File: config.mk
export PLATFORM = ihp-sg13g2
export DESIGN_NAME = alu_seq_core
export DESIGN_NICKNAME = d
export VERILOG_FILES = /design/src/rtl/alu_pkg.sv /design/src/rtl/alu_div_seq.sv /design/src/rtl/alu_seq_core.sv
export SDC_FILE = /design/constraint.sdc
export NUM_CORES = 1
export LEC_CHECK = 0
export BUFFER_PORTS_ARGS = -buffer_cell sg13g2_buf_2
export CORE_MARGIN = 24
export CORE_UTILIZATION = 50
export CTS_BUF_LIST = sg13g2_buf_8
export DETAILED_ROUTE_END_ITERATION = 8
export PLACE_DENSITY = 0.74
export SLEW_MARGIN = 5
export SYNTH_ARGS = -nofsm -noshare
export SYNTH_HDL_FRONTEND = slang
export SYNTH_HIERARCHICAL = 1
export SYNTH_SLANG_ARGS = --single-unit
File: constraint.sdc
create_clock -name clk -period 2.8 [get_ports clk]
set_clock_uncertainty 0.05 [all_clocks]
set_input_delay 0.84 -clock clk [delete_from_list [all_inputs] [get_ports clk]]
set_output_delay 0.84 -clock clk [all_outputs]
set_load 0.01 [all_outputs]
File: src/rtl/alu_pkg.sv
// ALU shared types: opcode encoding, flag bundle, core FSM states.
// Imported by alu_seq_core and alu_div_seq.
package alu_pkg;

  typedef enum logic [3:0] {
    OP_ADD  = 4'd0,
    OP_SUB  = 4'd1,
    OP_MUL  = 4'd2,
    OP_DIV  = 4'd3,
    OP_SHL  = 4'd4,
    OP_SHR  = 4'd5,
    OP_ROL  = 4'd6,
    OP_ROR  = 4'd7,
    OP_AND  = 4'd8,
    OP_OR   = 4'd9,
    OP_XOR  = 4'd10,
    OP_NOR  = 4'd11,
    OP_NAND = 4'd12,
    OP_XNOR = 4'd13,
    OP_GT   = 4'd14,
    OP_EQ   = 4'd15
  } alu_op_e;

  typedef struct packed {
    logic carry;
    logic zero;
    logic overflow;
    logic div_by_zero;
  } alu_flags_t;

  typedef enum logic [1:0] {
    IDLE = 2'd0,
    DIV  = 2'd1,
    DONE = 2'd2
  } alu_state_e;

endpackage

File: src/rtl/alu_div_seq.sv
// Restoring unsigned divider, one quotient bit per cycle.
// Ports: clk, rst, start, dividend, divisor -> busy, done (1-cycle pulse), quotient.
module alu_div_seq
  import alu_pkg::*;
#(
  parameter int WIDTH = 8
) (
  input  logic             clk,
  input  logic             rst,
  input  logic             start,
  input  logic [WIDTH-1:0] dividend,
  input  logic [WIDTH-1:0] divisor,
  output logic             busy,
  output logic             done,
  output logic [WIDTH-1:0] quotient
);

  localparam int CW = $clog2(WIDTH + 1);

  logic [WIDTH-1:0] rem_q;
  logic [WIDTH-1:0] quo_q;
  logic [WIDTH-1:0] dvs_q;
  logic [CW-1:0]    cnt_q;
  logic [WIDTH:0]   trial;

  // Remainder stays below the divisor, so a negative trial
  // always shows up in the top bit.
  assign trial = {rem_q, quo_q[WIDTH-1]} - {1'b0, dvs_q};

  always_ff @(posedge clk) begin
    if (rst) begin
      rem_q <= '0;
      quo_q <= '0;
      dvs_q <= '0;
      cnt_q <= '0;
      busy  <= 1'b0;
      done  <= 1'b0;
    end else begin
      done <= 1'b0;
      if (start) begin
        rem_q <= '0;
        quo_q <= dividend;
        dvs_q <= divisor;
        cnt_q <= CW'(WIDTH);
        busy  <= 1'b1;
      end else if (busy) begin
        if (trial[WIDTH]) begin
          rem_q <= {rem_q[WIDTH-2:0], quo_q[WIDTH-1]};
          quo_q <= {quo_q[WIDTH-2:0], 1'b0};
        end else begin
          rem_q <= trial[WIDTH-1:0];
          quo_q <= {quo_q[WIDTH-2:0], 1'b1};
        end
        cnt_q <= cnt_q - 1'b1;
        if (cnt_q == CW'(1)) begin
          busy <= 1'b0;
          done <= 1'b1;
        end
      end
    end
  end

  assign quotient = quo_q;

endmodule

File: src/rtl/alu_seq_core.sv
// Clocked ALU with valid/ready in and out, registered result + flags.
// Ports: in_valid/in_ready, a, b, alu_sel in; out_valid/out_ready, alu_out, flags, busy out.
module alu_seq_core
  import alu_pkg::*;
#(
  parameter int WIDTH      = 8,
  parameter bit SIGNED_CMP = 1'b0
) (
  input  logic             clk,
  input  logic             rst,
  input  logic             in_valid,
  output logic             in_ready,
  input  logic [WIDTH-1:0] a,
  input  logic [WIDTH-1:0] b,
  input  logic [3:0]       alu_sel,
  output logic             out_valid,
  input  logic             out_ready,
  output logic [WIDTH-1:0] alu_out,
  output logic             carry_out,
  output logic             zero,
  output logic             overflow,
  output logic             div_by_zero,
  output logic             busy
);

  localparam int SW = $clog2(WIDTH);

  alu_op_e          op;
  alu_state_e       state_q, state_d;
  logic             accept, div_nz, start;
  logic             div_done, div_pulse;
  logic [WIDTH-1:0] quo;
  logic [WIDTH-1:0] res;
  alu_flags_t       flg;
  logic [SW-1:0]    sh;
  logic [SW:0]      sh_inv;
  logic [WIDTH:0]   add_w, sub_w;
  logic [2*WIDTH-1:0] mul_w;
  logic             gt;
  logic [WIDTH-1:0] out_q;
  alu_flags_t       flags_q;
  logic             valid_q;

  assign op       = alu_op_e'(alu_sel);
  assign in_ready = !rst && state_q == IDLE && (!valid_q || out_ready);
  assign accept   = in_valid && in_ready;
  assign div_nz   = op == OP_DIV && b != '0;
  assign start    = accept && div_nz;
  assign div_done = state_q == DIV && div_pulse;

  assign sh     = b[SW-1:0];
  assign sh_inv = (SW+1)'(WIDTH) - {1'b0, sh};
  assign add_w  = {1'b0, a} + {1'b0, b};
  assign sub_w  = {1'b0, a} - {1'b0, b};
  assign mul_w  = {{WIDTH{1'b0}}, a} * {{WIDTH{1'b0}}, b};
  assign gt     = SIGNED_CMP ? ($signed(a) > $signed(b)) : (a > b);

  always_comb begin
    res = '0;
    flg = '0;
    unique case (op)
      OP_ADD: begin
        res          = add_w[WIDTH-1:0];
        flg.carry    = add_w[WIDTH];
        flg.overflow = (a[WIDTH-1] == b[WIDTH-1]) &&
                       (res[WIDTH-1] != a[WIDTH-1]);
      end
      OP_SUB: begin
        res          = sub_w[WIDTH-1:0];
        flg.carry    = sub_w[WIDTH];
        flg.overflow = (a[WIDTH-1] != b[WIDTH-1]) &&
                       (res[WIDTH-1] != a[WIDTH-1]);
      end
      OP_MUL: begin
        res          = mul_w[WIDTH-1:0];
        flg.overflow = |mul_w[2*WIDTH-1:WIDTH];
      end
      // Only reaches the output register when b is zero.
      OP_DIV: begin
        res             = '1;
        flg.div_by_zero = 1'b1;
      end
      OP_SHL:  res = a << sh;
      OP_SHR:  res = a >> sh;
      OP_ROL:  res = (a << sh) | (a >> sh_inv);
      OP_ROR:  res = (a >> sh) | (a << sh_inv);
      OP_AND:  res = a & b;
      OP_OR:   res = a | b;
      OP_XOR:  res = a ^ b;
      OP_NOR:  res = ~(a | b);
      OP_NAND: res = ~(a & b);
      OP_XNOR: res = ~(a ^ b);
      OP_GT:   res = {{(WIDTH-1){1'b0}}, gt};
      OP_EQ:   res = {{(WIDTH-1){1'b0}}, a == b};
    endcase
    flg.zero = res == '0;
  end

  alu_div_seq #(.WIDTH(WIDTH)) u_div (
    .clk      (clk),
    .rst      (rst),
    .start    (start),
    .dividend (a),
    .divisor  (b),
    .busy     (busy),
    .done     (div_pulse),
    .quotient (quo)
  );

  always_ff @(posedge clk) begin
    if (rst) state_q <= IDLE;
    else     state_q <= state_d;
  end

  always_comb begin
    state_d = state_q;
    unique case (state_q)
      IDLE:    if (start) state_d = DIV;
      DIV:     if (div_done) state_d = DONE;
      DONE:    state_d = IDLE;
      default: state_d = IDLE;
    endcase
  end

  always_ff @(posedge clk) begin
    if (rst) begin
      valid_q <= 1'b0;
      out_q   <= '0;
      flags_q <= '0;
    end else if (accept && !div_nz) begin
      valid_q <= 1'b1;
      out_q   <= res;
      flags_q <= flg;
    end else if (div_done) begin
      valid_q <= 1'b1;
      out_q   <= quo;
      flags_q <= '{carry: 1'b0, zero: (quo == '0),
                   overflow: 1'b0, div_by_zero: 1'b0};
    end else if (valid_q && out_ready) begin
      valid_q <= 1'b0;
    end
  end

  assign out_valid   = valid_q;
  assign alu_out     = out_q;
  assign carry_out   = flags_q.carry;
  assign zero        = flags_q.zero;
  assign overflow    = flags_q.overflow;
  assign div_by_zero = flags_q.div_by_zero;

endmodule

==> results.py, run 1 <==
metrics = {
    "power_and_ir_drop": {
        "p_per_area_nw_per_um2": 140,
        "leakage_nw": 720,
        "p_int_w": 0.00148,
        "ir_worst_vdd_v": 0.00478,
        "p_sw_w": 0.000651,
        "sequentialPowerShare": 0.421,
        "pwr-share-comb": 0.390,
        "pwr-share-clk": 0.190,
        "swShare": 0.306,
    },
    "clock_network": {
        "path_clk_slew_ns": 0.03,
        "clock-sinks": 45,
        "root_buffer": "buf_8",
        "cts-buffers-inserted": 9,
        "cts_htree_levels": 3,
        "tritoncts": "done",
        "ctsHoldBuffers": 0,
        "clock_latency_ns": 0.17,
        "cts.path.max_buffers": 2,
    },
    "die": {
        "initial_core_util": 0.517,
        "die_w_um": 212,
        "core_area_um2": 25900,
        "tap_cells": 0,
        "die_y_um": 212,
        "io_pins": 39,
        "rows": 42,
        "dieArea_um2": 44800,
    },
    "setup_path": {
        "r2r-start": "state_q[0]",
        "cp.arrival_ns": 2.68,
        "startpoint_type": "input port",
        "path_delay_family": "simple AND/OR/NAND/NOR gates",
        "cp_max_fo": 8,
        "slowest_stage": "or4_1",
        "cp_cell_sequence": "buf_2 > buf_1 > xnor2_1 > buf_2 > nand4_1 > or4_1 > and4_1 > nand3b_1 > a221oi_1 > or3_1 > nor3_1 > nand4_1 > o21ai_1",
        "cp_slowest_stage_delay_ns": 0.22,
        "crit_start": "a[3]",
        "cp-end-kind": "register",
        "crit_buf_inv": 3,
        "worstSetupPathType": "in -> reg",
        "ff2ff_setup_slack_ns": 0.88,
        "worst-endpoint-required_ns": 2.79,
    },
    "drt": {
        "dr.pass1.iters": 5,
        "wl_per_cell_um": 24.8,
        "route.metal3.wl_mm": 15.7,
        "dr_total_vias": 8933,
        "antenna_left": 0,
        "vias_per_cell": 6.45,
        "dr.first_iter.drc_count": 626,
        "routed_wl_mm": 34.4,
        "dr_wl_metal4_mm": 2.71,
        "route.detailed.drc": 0,
        "metal2_length_mm": 15.9,
    },
    "final_layout": {
        "fillerInstances": 1562,
        "layout_commonest_cell": "buf_1",
        "antenna-diode-count": 0,
        "fin_cells": 1386,
        "layout-drive-gt1-share": 0.0823,
        "most-common-layout-cells": "buf_1 (198), nand2_1 (165), o21ai_1 (113)",
        "finalNetCount": 1409,
        "area_growth_pct": 13.4,
        "post-route-util": 0.586,
    },
    "logic_synthesis": {
        "ys_seq_elements": 45,
        "synth_area_leaders": "dfrbpq_1 (16%), nand2_1 (8.9%), o21ai_1 (7.7%)",
        "yosysWarnings": 4,
        "netlist_area_um2": 13400,
        "yosysUniqueCellTypes": 42,
        "yosysSeqAreaShare": 0.165,
        "synth_top_area_share": 0.165,
        "syn_area_per_cell_um2": 11.6,
        "synthCells": 1153,
        "synth_top_area_cell": "dfrbpq_1",
    },
    "global_routing": {
        "overflow": 0,
        "grt_pass1_vias": 8379,
        "grt_max_degree": 9,
        "grt_antenna_before_repair": 0,
        "grt_usage": 0.0992,
        "grt_first_pass_wirelength_mm": 53.3,
    },
    "sta": {
        "drv_slew": 0,
        "setup-violations-final": 0,
        "worstMarginPinSlew_ns": 0.627,
        "drv_fanout": 0,
        "fmax_ghz": 0.372,
        "hold_viol": 0,
        "slew_headroom": 0.750,
        "fin_crit_ns": 2.69,
        "period_share": 0.960,
    },
    "min_path": {
        "hold_path.class": "reg -> reg",
        "min-delay-start": "u_div/done",
    },
    "outcome": {
        "status": "finished clean",
    },
    "run": {
        "drv_cap": 0,
    },
    "placement": {
        "hpwl_mm": 28.8,
        "port_buffers": 38,
        "gp_congestion": 0.569,
        "dp_cells": 1370,
    },
}
final cells by class:
type / count / area, µm² / area share
multi-input cells: 968 / 9850 / 0.649
flip-flops and latches: 45 / 2200 / 0.145
clock buffers: 9 / 212 / 0.0140
clock inverters: 3 / 16.3 / 0.00108
repair buffers: 286 / 2400 / 0.158
tie cells: 45 / 327 / 0.0215
inverters: 30 / 174 / 0.0115
worst reg2reg max path: stages, from the launching register on:
cell	delay, ns
dfrbpq_1	0.17
nor3_1	0.11
and2_1	0.13
nand2_1	0.14
nor2_1	0.19
nand2_1	0.09
a221oi_1	0.11
and3_1	0.23
nand4_1	0.14
nor3_1	0.17
nand4_1	0.15
o21ai_1	0.10
Yosys cell counts, drive strengths merged:
cell and instances:
nand2 169, o21ai 113, buf 108, nor2 95
a21oi 94, xnor2 62, and2 50, dfrbpq 45
a22oi 40, nor2b 39, nor3 39, nand3 37
xor2 32, a221oi 30, inv 30, mux2 26
nand2b 26, nand4 24, a21o 19, or2 18
nor4 16, nand3b 10, mux4 8, or3 7
and3 6, or4 5, and4 3, tiehi 2
power by group through the flow:
stage	Sequential [W]	Clock [W]	Combinational (W)
after global placement	0.000903	0	0.000779
after floorplan	0.000903	0	0.000578
final	0.000895	0.000403	0.000829
after detailed placement	0.000903	0	0.000794
after CTS	0.000895	0.000410	0.000798
after global routing	0.000896	0.000431	0.000902
kinds of logic (layout without fill, tap and decap cells):
| logic type | Yosys count | in the layout | share of synthesized area |
|---|---|---|---|
| AOI/OAI and AO/OA | 296 | 296 | 0.224 |
| buffers and inverters | 138 | 328 | 0.0995 |
| muxes | 34 | 34 | 0.0580 |
| and+or+nand+nor | 544 | 544 | 0.351 |
| DFF | 45 | 45 | 0.165 |
| other | 2 | 45 | 0.00108 |
| xor gates and xnor gates | 94 | 94 | 0.102 |
registers in the layout (all words and copies together) (netlist names):
| name | flops |
|---|---|
| u_div/cnt_q | 4 |
| u_div/dvs_q | 8 |
| u_div/done | 1 |
| overflow | 1 |
| u_div/busy | 1 |
| zero | 1 |
| div_by_zero | 1 |
| u_div/rem_q | 8 |
| out_valid | 1 |
| carry_out | 1 |
| state_q | 2 |
| alu_out | 8 |
| u_div/quotient | 8 |
metrics by stage:
stage                     cell area (µm²)  total power [W]  worst slack [ns]  TNS [ns]  hold slack, ns
after CTS                           15100          0.00210             0.144         0           0.238
after global routing                15200          0.00223          -0.00738   -0.0106           0.254
after floorplan                     13700          0.00148             0.293         0           0.238
final                               15200          0.00213             0.112         0           0.239
after detailed placement            14900          0.00170           -0.0378   -0.0825           0.230
after global placement              14900          0.00168          0.000842         0           0.231
worst paths after layout:
kind                              endpoint  cells after the start
worst min register to register  state_q[1]                      2
worst min-delay path            state_q[1]                      2
worst max register to register        zero                     11
worst max-delay path                  zero                     13
routing by layer:
| layer | vias up | share of wire | global-route usage |
|---|---|---|---|
| Metal5 | - | 0.0020 | 0 |
| Metal4 | 9 | 0.079 | 0.00313 |
| Metal3 | 429 | 0.46 | 0.161 |
| Metal2 | 4025 | 0.46 | 0.241 |
| Metal1 | 4470 | - | - |
repair_timing:
| item | CTS | global route |
|---|---|---|
| setup endpoints to repair | 0 | 3 |
| gates resized for setup | 0 | 1 |
| setup buffers | 0 | 4 |
Power figures use the tool's default switching activity.
==> run 2: changes to the inputs <==
ABC_AREA = 1   (was unset)
==> run 2 against run 1 <==
Compared with the run above: sequential cell count is the same; design area down 11%; cell count down 5.5%; core utilization fell by 0.40 points; clock-buffer cell count did not move; first-iteration DRC count is 1.8% lower; critical path type unchanged; largest cell class unchanged.
==> results.py, run 2 <==
metrics = {
    "outcome": {
        "status": "finished clean",
    },
    "logic_synthesis": {
        "synth_top_area_cell": "dfrbpq_1",
        "ys_seq_elements": 45,
        "synth_common_cells": "nand2_1 (186), inv_1 (142), nor2_1 (117)",
        "synthCells": 1099,
        "yosysWarnings": 4,
        "yosysMostFrequentCell": "nand2_1",
        "synth_area_leaders": "dfrbpq_1 (19%), nand2_1 (11%), xnor2_1 (7.5%)",
        "yosysSeqAreaShare": 0.186,
        "synth_top_flop_cell": "dfrbpq_1",
        "yosysUniqueCellTypes": 37,
        "syn_area_per_cell_um2": 10.8,
        "synth_top_area_share": 0.186,
        "netlist_area_um2": 11800,
    },
    "drt": {
        "dr_wl_metal4_mm": 2.03,
        "route.detailed.drc": 0,
        "route.metal3.wl_mm": 12.9,
        "vias_per_cell": 5.97,
        "dr.first_iter.drc_count": 615,
        "antenna_left": 0,
        "dr_total_vias": 7820,
        "metal2_length_mm": 13.8,
        "wl_per_cell_um": 22.0,
        "dr.pass1.iters": 5,
        "routed_wl_mm": 28.9,
    },
    "global_routing": {
        "grt_antenna_before_repair": 0,
        "grt_usage": 0.0903,
        "grt_first_pass_wirelength_mm": 44.9,
        "grt_max_degree": 9,
        "grt_pass1_vias": 7366,
        "overflow": 0,
    },
    "sta": {
        "slew_headroom": 0.859,
        "drv_fanout": 0,
        "hold_slack_ns": 0.256,
        "fin_crit_ns": 2.70,
        "period_share": 0.965,
        "drv_slew": 0,
        "worstMarginPinSlew_ns": 0.354,
        "setup-violations-final": 0,
        "fmax_ghz": 0.370,
        "hold_viol": 0,
    },
    "setup_path": {
        "cp-end-kind": "register",
        "cp.arrival_ns": 2.70,
        "worst-endpoint-required_ns": 2.80,
        "cp_slowest_stage_delay_ns": 0.20,
        "worstSetupPathType": "in -> reg",
        "crit_buf_inv": 3,
        "cp_cell_sequence": "buf_2 > buf_8 > xor2_1 > buf_2 > nand2_1 > o21ai_1 > o21ai_1 > nand2_1 > nand2_1 > a22oi_1 > nand4_1 > nor3_1 > nand2_1 > nor2_1 > nand3_1 > nor2_2 > nand3_1 > a21oi_2",
        "slowest_stage": "nand4_1",
        "cp_max_fo": 8,
        "cp_common_cell": "nand2_1",
        "crit_cells": 18,
        "path_delay_family": "simple AND/OR/NAND/NOR gates",
        "worstRegToRegCells": 16,
        "startpoint_type": "input port",
    },
    "final_layout": {
        "final_area_um2": 13500,
        "finalNetCount": 1333,
        "layout-drive-gt1-share": 0.144,
        "most-common-layout-cells": "nand2_1 (177), inv_1 (145), buf_1 (128)",
        "antenna-diode-count": 0,
        "seq_area_um2": 2200,
        "multi_input_area_um2": 8200,
        "fillerInstances": 1469,
        "layout_commonest_cell": "nand2_1",
        "area_growth_pct": 14.1,
        "fin_cells": 1310,
    },
    "placement": {
        "port_buffers": 38,
        "dp_cells": 1284,
        "gp_congestion": 0.539,
        "hpwl_mm": 24.2,
        "place_area_um2": 13000,
    },
    "clock_network": {
        "root_buffer": "buf_8",
        "cts.path.max_buffers": 2,
        "path_clk_slew_ns": 0.03,
        "tritoncts": "done",
        "cts-buffers-inserted": 9,
        "cts_htree_levels": 3,
        "clock-sinks": 45,
        "clock_latency_ns": 0.17,
    },
    "power_and_ir_drop": {
        "p_sw_w": 0.000649,
        "p_int_w": 0.00144,
        "pwr-share-comb": 0.380,
        "ir_worst_vdd_v": 0.00677,
        "pwr-share-clk": 0.191,
        "swShare": 0.311,
        "p_per_area_nw_per_um2": 154,
        "leakage_nw": 642,
        "sequentialPowerShare": 0.429,
    },
    "min_path": {
        "hold_depth": 2,
        "hold_path.class": "reg -> reg",
    },
    "die": {
        "die_y_um": 202,
        "die_w_um": 202,
        "tap_cells": 0,
        "initial_core_util": 0.510,
        "core_area_um2": 23200,
        "rows": 40,
        "dieArea_um2": 40800,
        "io_pins": 39,
    },
    "run": {
        "drv_cap": 0,
    },
}
## run 2: cell type report
type                       instances  share of cell area
multi-input combinational        864               0.607
sequential                        45               0.163
clock inverter                     3             0.00121
tie                               45              0.0242
timing repair buffer             189               0.124
inverter                         155              0.0652
clock buffer                       9              0.0157
## run 2: worst min-delay path, cell delays in order, from the launching register on
cell	delay (ns)
dfrbpq_1	0.18
nand2_1	0.04
a21oi_1	0.05
## run 2: final timing paths
path	from	endpoint	slack, ns
worst min-delay path	alu_out[6]	alu_out[6]	0.26
worst max register to register	out_valid	zero	0.82
worst max-delay path	b[0]	zero	0.1
worst min register to register	alu_out[6]	alu_out[6]	0.26
## run 2: cell families (layout without fill, tap and decap cells)
family / count (synthesis) / in the layout / share of synthesized area
multiplexers: 1 / 1 / 0.00153
AO/OA/AOI/OAI: 226 / 226 / 0.188
other: 2 / 45 / 0.00123
AND/OR/NAND/NOR: 558 / 558 / 0.400
XOR/XNOR: 79 / 79 / 0.0968
flip-flops: 45 / 45 / 0.186
buffers and inverters: 188 / 356 / 0.126
## run 2: layer usage
metal,vias up,share of wire,global-route usage
Metal5,-,0.0028,0
Metal4,10,0.070,0.000850
Metal3,331,0.45,0.149
Metal2,3507,0.48,0.218
Metal1,3972,-,-
## run 2: repair_timing
action / in CTS / in global routing
setup buffers: 0 / 14
hold buffers: 0 / 0
resized for setup: 0 / 34
setup endpoints to repair: 0 / 4
## run 2: through the flow
stage | power, W | setup TNS (ns) | worst slack, ns | util
finish | 0.00209 | 0 | 0.0984 | 0.582
global route | 0.00220 | -0.0307 | -0.0204 | 0.582
CTS | 0.00206 | 0 | 0.0551 | 0.570
detailed placement | 0.00165 | -0.281 | -0.118 | 0.560
global placement | 0.00164 | -0.0905 | -0.0624 | 0.560
floorplan | 0.00147 | 0 | 0.344 | -
## run 2: power groups by stage
| stage | combinational [W] | clock (W) | sequential, W |
|---|---|---|---|
| final | 0.000793 | 0.000398 | 0.000895 |
| after global routing | 0.000874 | 0.000430 | 0.000895 |
| after CTS | 0.000753 | 0.000410 | 0.000895 |
| after detailed placement | 0.000749 | 0 | 0.000903 |
| after global placement | 0.000736 | 0 | 0.000902 |
| after floorplan | 0.000564 | 0 | 0.000903 |
==> run 3: changes to the inputs <==
RECOVER_POWER = 100   (was unset)
==> run 3 against run 2 <==
Compared with the run above: die area did not move; largest power group unchanged; worst hold slack got worse by 0.00075 ns; power barely moved; sequential share of layout area barely moved; clock power barely moved; wire length barely moved; first-iteration DRC count rose by 11%; design area fell by 0.22%; core utilization fell by 0.13 points; critical path type unchanged; cell count did not move; sequential power barely moved.
==> results.py, run 3 (synthesis results as in run 2) <==
metrics = {
    "clock_network": {
        "clock-sinks": 45,
        "ctsHoldBuffers": 0,
        "cts-buffers-inserted": 9,
        "cts.path.max_buffers": 2,
        "cts_htree_levels": 3,
        "tritoncts": "done",
        "clock_latency_ns": 0.17,
        "root_buffer": "buf_8",
        "path_clk_slew_ns": 0.03,
    },
    "final_layout": {
        "finalNetCount": 1333,
        "final_area_um2": 13500,
        "layout-drive-gt1-share": 0.132,
        "layout_commonest_cell": "nand2_1",
        "most-common-layout-cells": "nand2_1 (177), inv_1 (145), buf_1 (144)",
        "area_growth_pct": 13.8,
        "antenna-diode-count": 0,
        "fin_cells": 1310,
        "fillerInstances": 1481,
    },
    "die": {
        "core_area_um2": 23200,
        "io_pins": 39,
        "initial_core_util": 0.510,
        "dieArea_um2": 40800,
        "tap_cells": 0,
        "die_w_um": 202,
        "die_y_um": 202,
        "rows": 40,
    },
    "placement": {
        "port_buffers": 38,
        "place_area_um2": 13000,
        "dp_cells": 1284,
        "hpwl_mm": 24.2,
        "gp_congestion": 0.539,
    },
    "setup_path": {
        "cp.arrival_ns": 2.73,
        "cp_cell_sequence": "buf_2 > buf_8 > xor2_1 > buf_2 > nand2_1 > o21ai_1 > o21ai_1 > nand2_1 > nand2_1 > a22oi_1 > nand4_1 > nor3_1 > nand2_1 > nor2_1 > nand3_1 > nor2_2 > nand3_1 > a21oi_2",
        "path_delay_family": "simple AND/OR/NAND/NOR gates",
        "cp_max_fo": 8,
        "startpoint_type": "input port",
        "slowest_stage": "nand4_1",
        "worstSetupPathType": "in -> reg",
        "cp_common_cell": "nand2_1",
        "worst-endpoint-required_ns": 2.80,
        "cp_slowest_stage_delay_ns": 0.20,
        "crit_buf_inv": 3,
        "cp-end-kind": "register",
    },
    "drt": {
        "dr.first_iter.drc_count": 681,
        "dr_total_vias": 7808,
        "wl_per_cell_um": 22.0,
        "antenna_left": 0,
        "routed_wl_mm": 28.8,
        "route.detailed.drc": 0,
        "vias_per_cell": 5.96,
        "dr.pass1.iters": 5,
    },
    "sta": {
        "hold_viol": 0,
        "drv_fanout": 0,
        "setup-violations-final": 0,
        "drv_slew": 0,
        "slew_headroom": 0.860,
        "worstMarginPinSlew_ns": 0.351,
        "fmax_ghz": 0.367,
        "period_share": 0.973,
        "fin_crit_ns": 2.72,
    },
    "outcome": {
        "status": "finished clean",
    },
    "global_routing": {
        "overflow": 0,
        "grt_max_degree": 9,
        "grt_pass1_vias": 7366,
        "grt_usage": 0.0903,
        "grt_antenna_before_repair": 0,
        "grt_first_pass_wirelength_mm": 44.9,
    },
    "power_and_ir_drop": {
        "p_per_area_nw_per_um2": 154,
        "leakage_nw": 641,
        "ir_worst_vdd_v": 0.00677,
    },
    "min_path": {
        "hold_path.class": "reg -> reg",
    },
    "run": {
        "drv_cap": 0,
    },
}
[run 3: area by class of cell]
cell class	instances	area (µm²)	share of cell area
multi-input cells	864	8200	0.608
inverters	155	882	0.0654
repair buffers	189	1650	0.122
tie cells	45	327	0.0242
flip-flops and latches	45	2200	0.163
clock buffers	9	212	0.0157
clock inverters	3	16.3	0.00121
[run 3: tightest hold or removal path, stage by stage, from the launching register on]
cell,delay [ns]
dfrbpq_1,0.18
nand2_1,0.04
a21oi_1,0.05
[run 3: power breakdown]
group / total (W) / internal (W) / switching [W]
Sequential: 0.000895 / 0.000889 / 0.00000599
Combinational: 0.000791 / 0.000306 / 0.000485
Clock: 0.000398 / 0.000239 / 0.000158
Total: 0.00208 / 0.00143 / 0.000649
[run 3: per-layer routing]
layer   track usage  share of wire  wire [µm]  vias up
Metal2        0.218           0.49      14000     3531
Metal5            0        0.00017          5        -
Metal4     0.000850          0.064       1860        2
Metal1            -              -          -     3976
Metal3        0.149           0.45      13000      299
[run 3: timing repair]
item | 4_1_cts | 5_1_grt
setup buffers | 0 | 14
resized for setup | 0 | 34
setup endpoints to repair | 0 | 4
[run 3: final timing paths]
kind,start,to,cells past startpoint,slack [ns]
setup reg to reg,out_valid,zero,16,0.84
hold / removal,alu_out[6],alu_out[6],2,0.25
hold reg to reg,alu_out[6],alu_out[6],2,0.25
setup / recovery,b[0],zero,18,0.08
[run 3: stage by stage]
stage	util	hold WS (ns)	total power [W]	setup TNS (ns)	setup slack [ns]
after global placement	0.560	0.245	0.00164	-0.0905	-0.0624
after global routing	0.581	0.274	0.00220	-0.0307	-0.0204
after detailed placement	0.560	0.249	0.00165	-0.281	-0.118
final	0.581	0.255	0.00208	0	0.0769
after CTS	0.570	0.259	0.00206	0	0.0551
after floorplan	-	0.239	0.00147	0	0.344
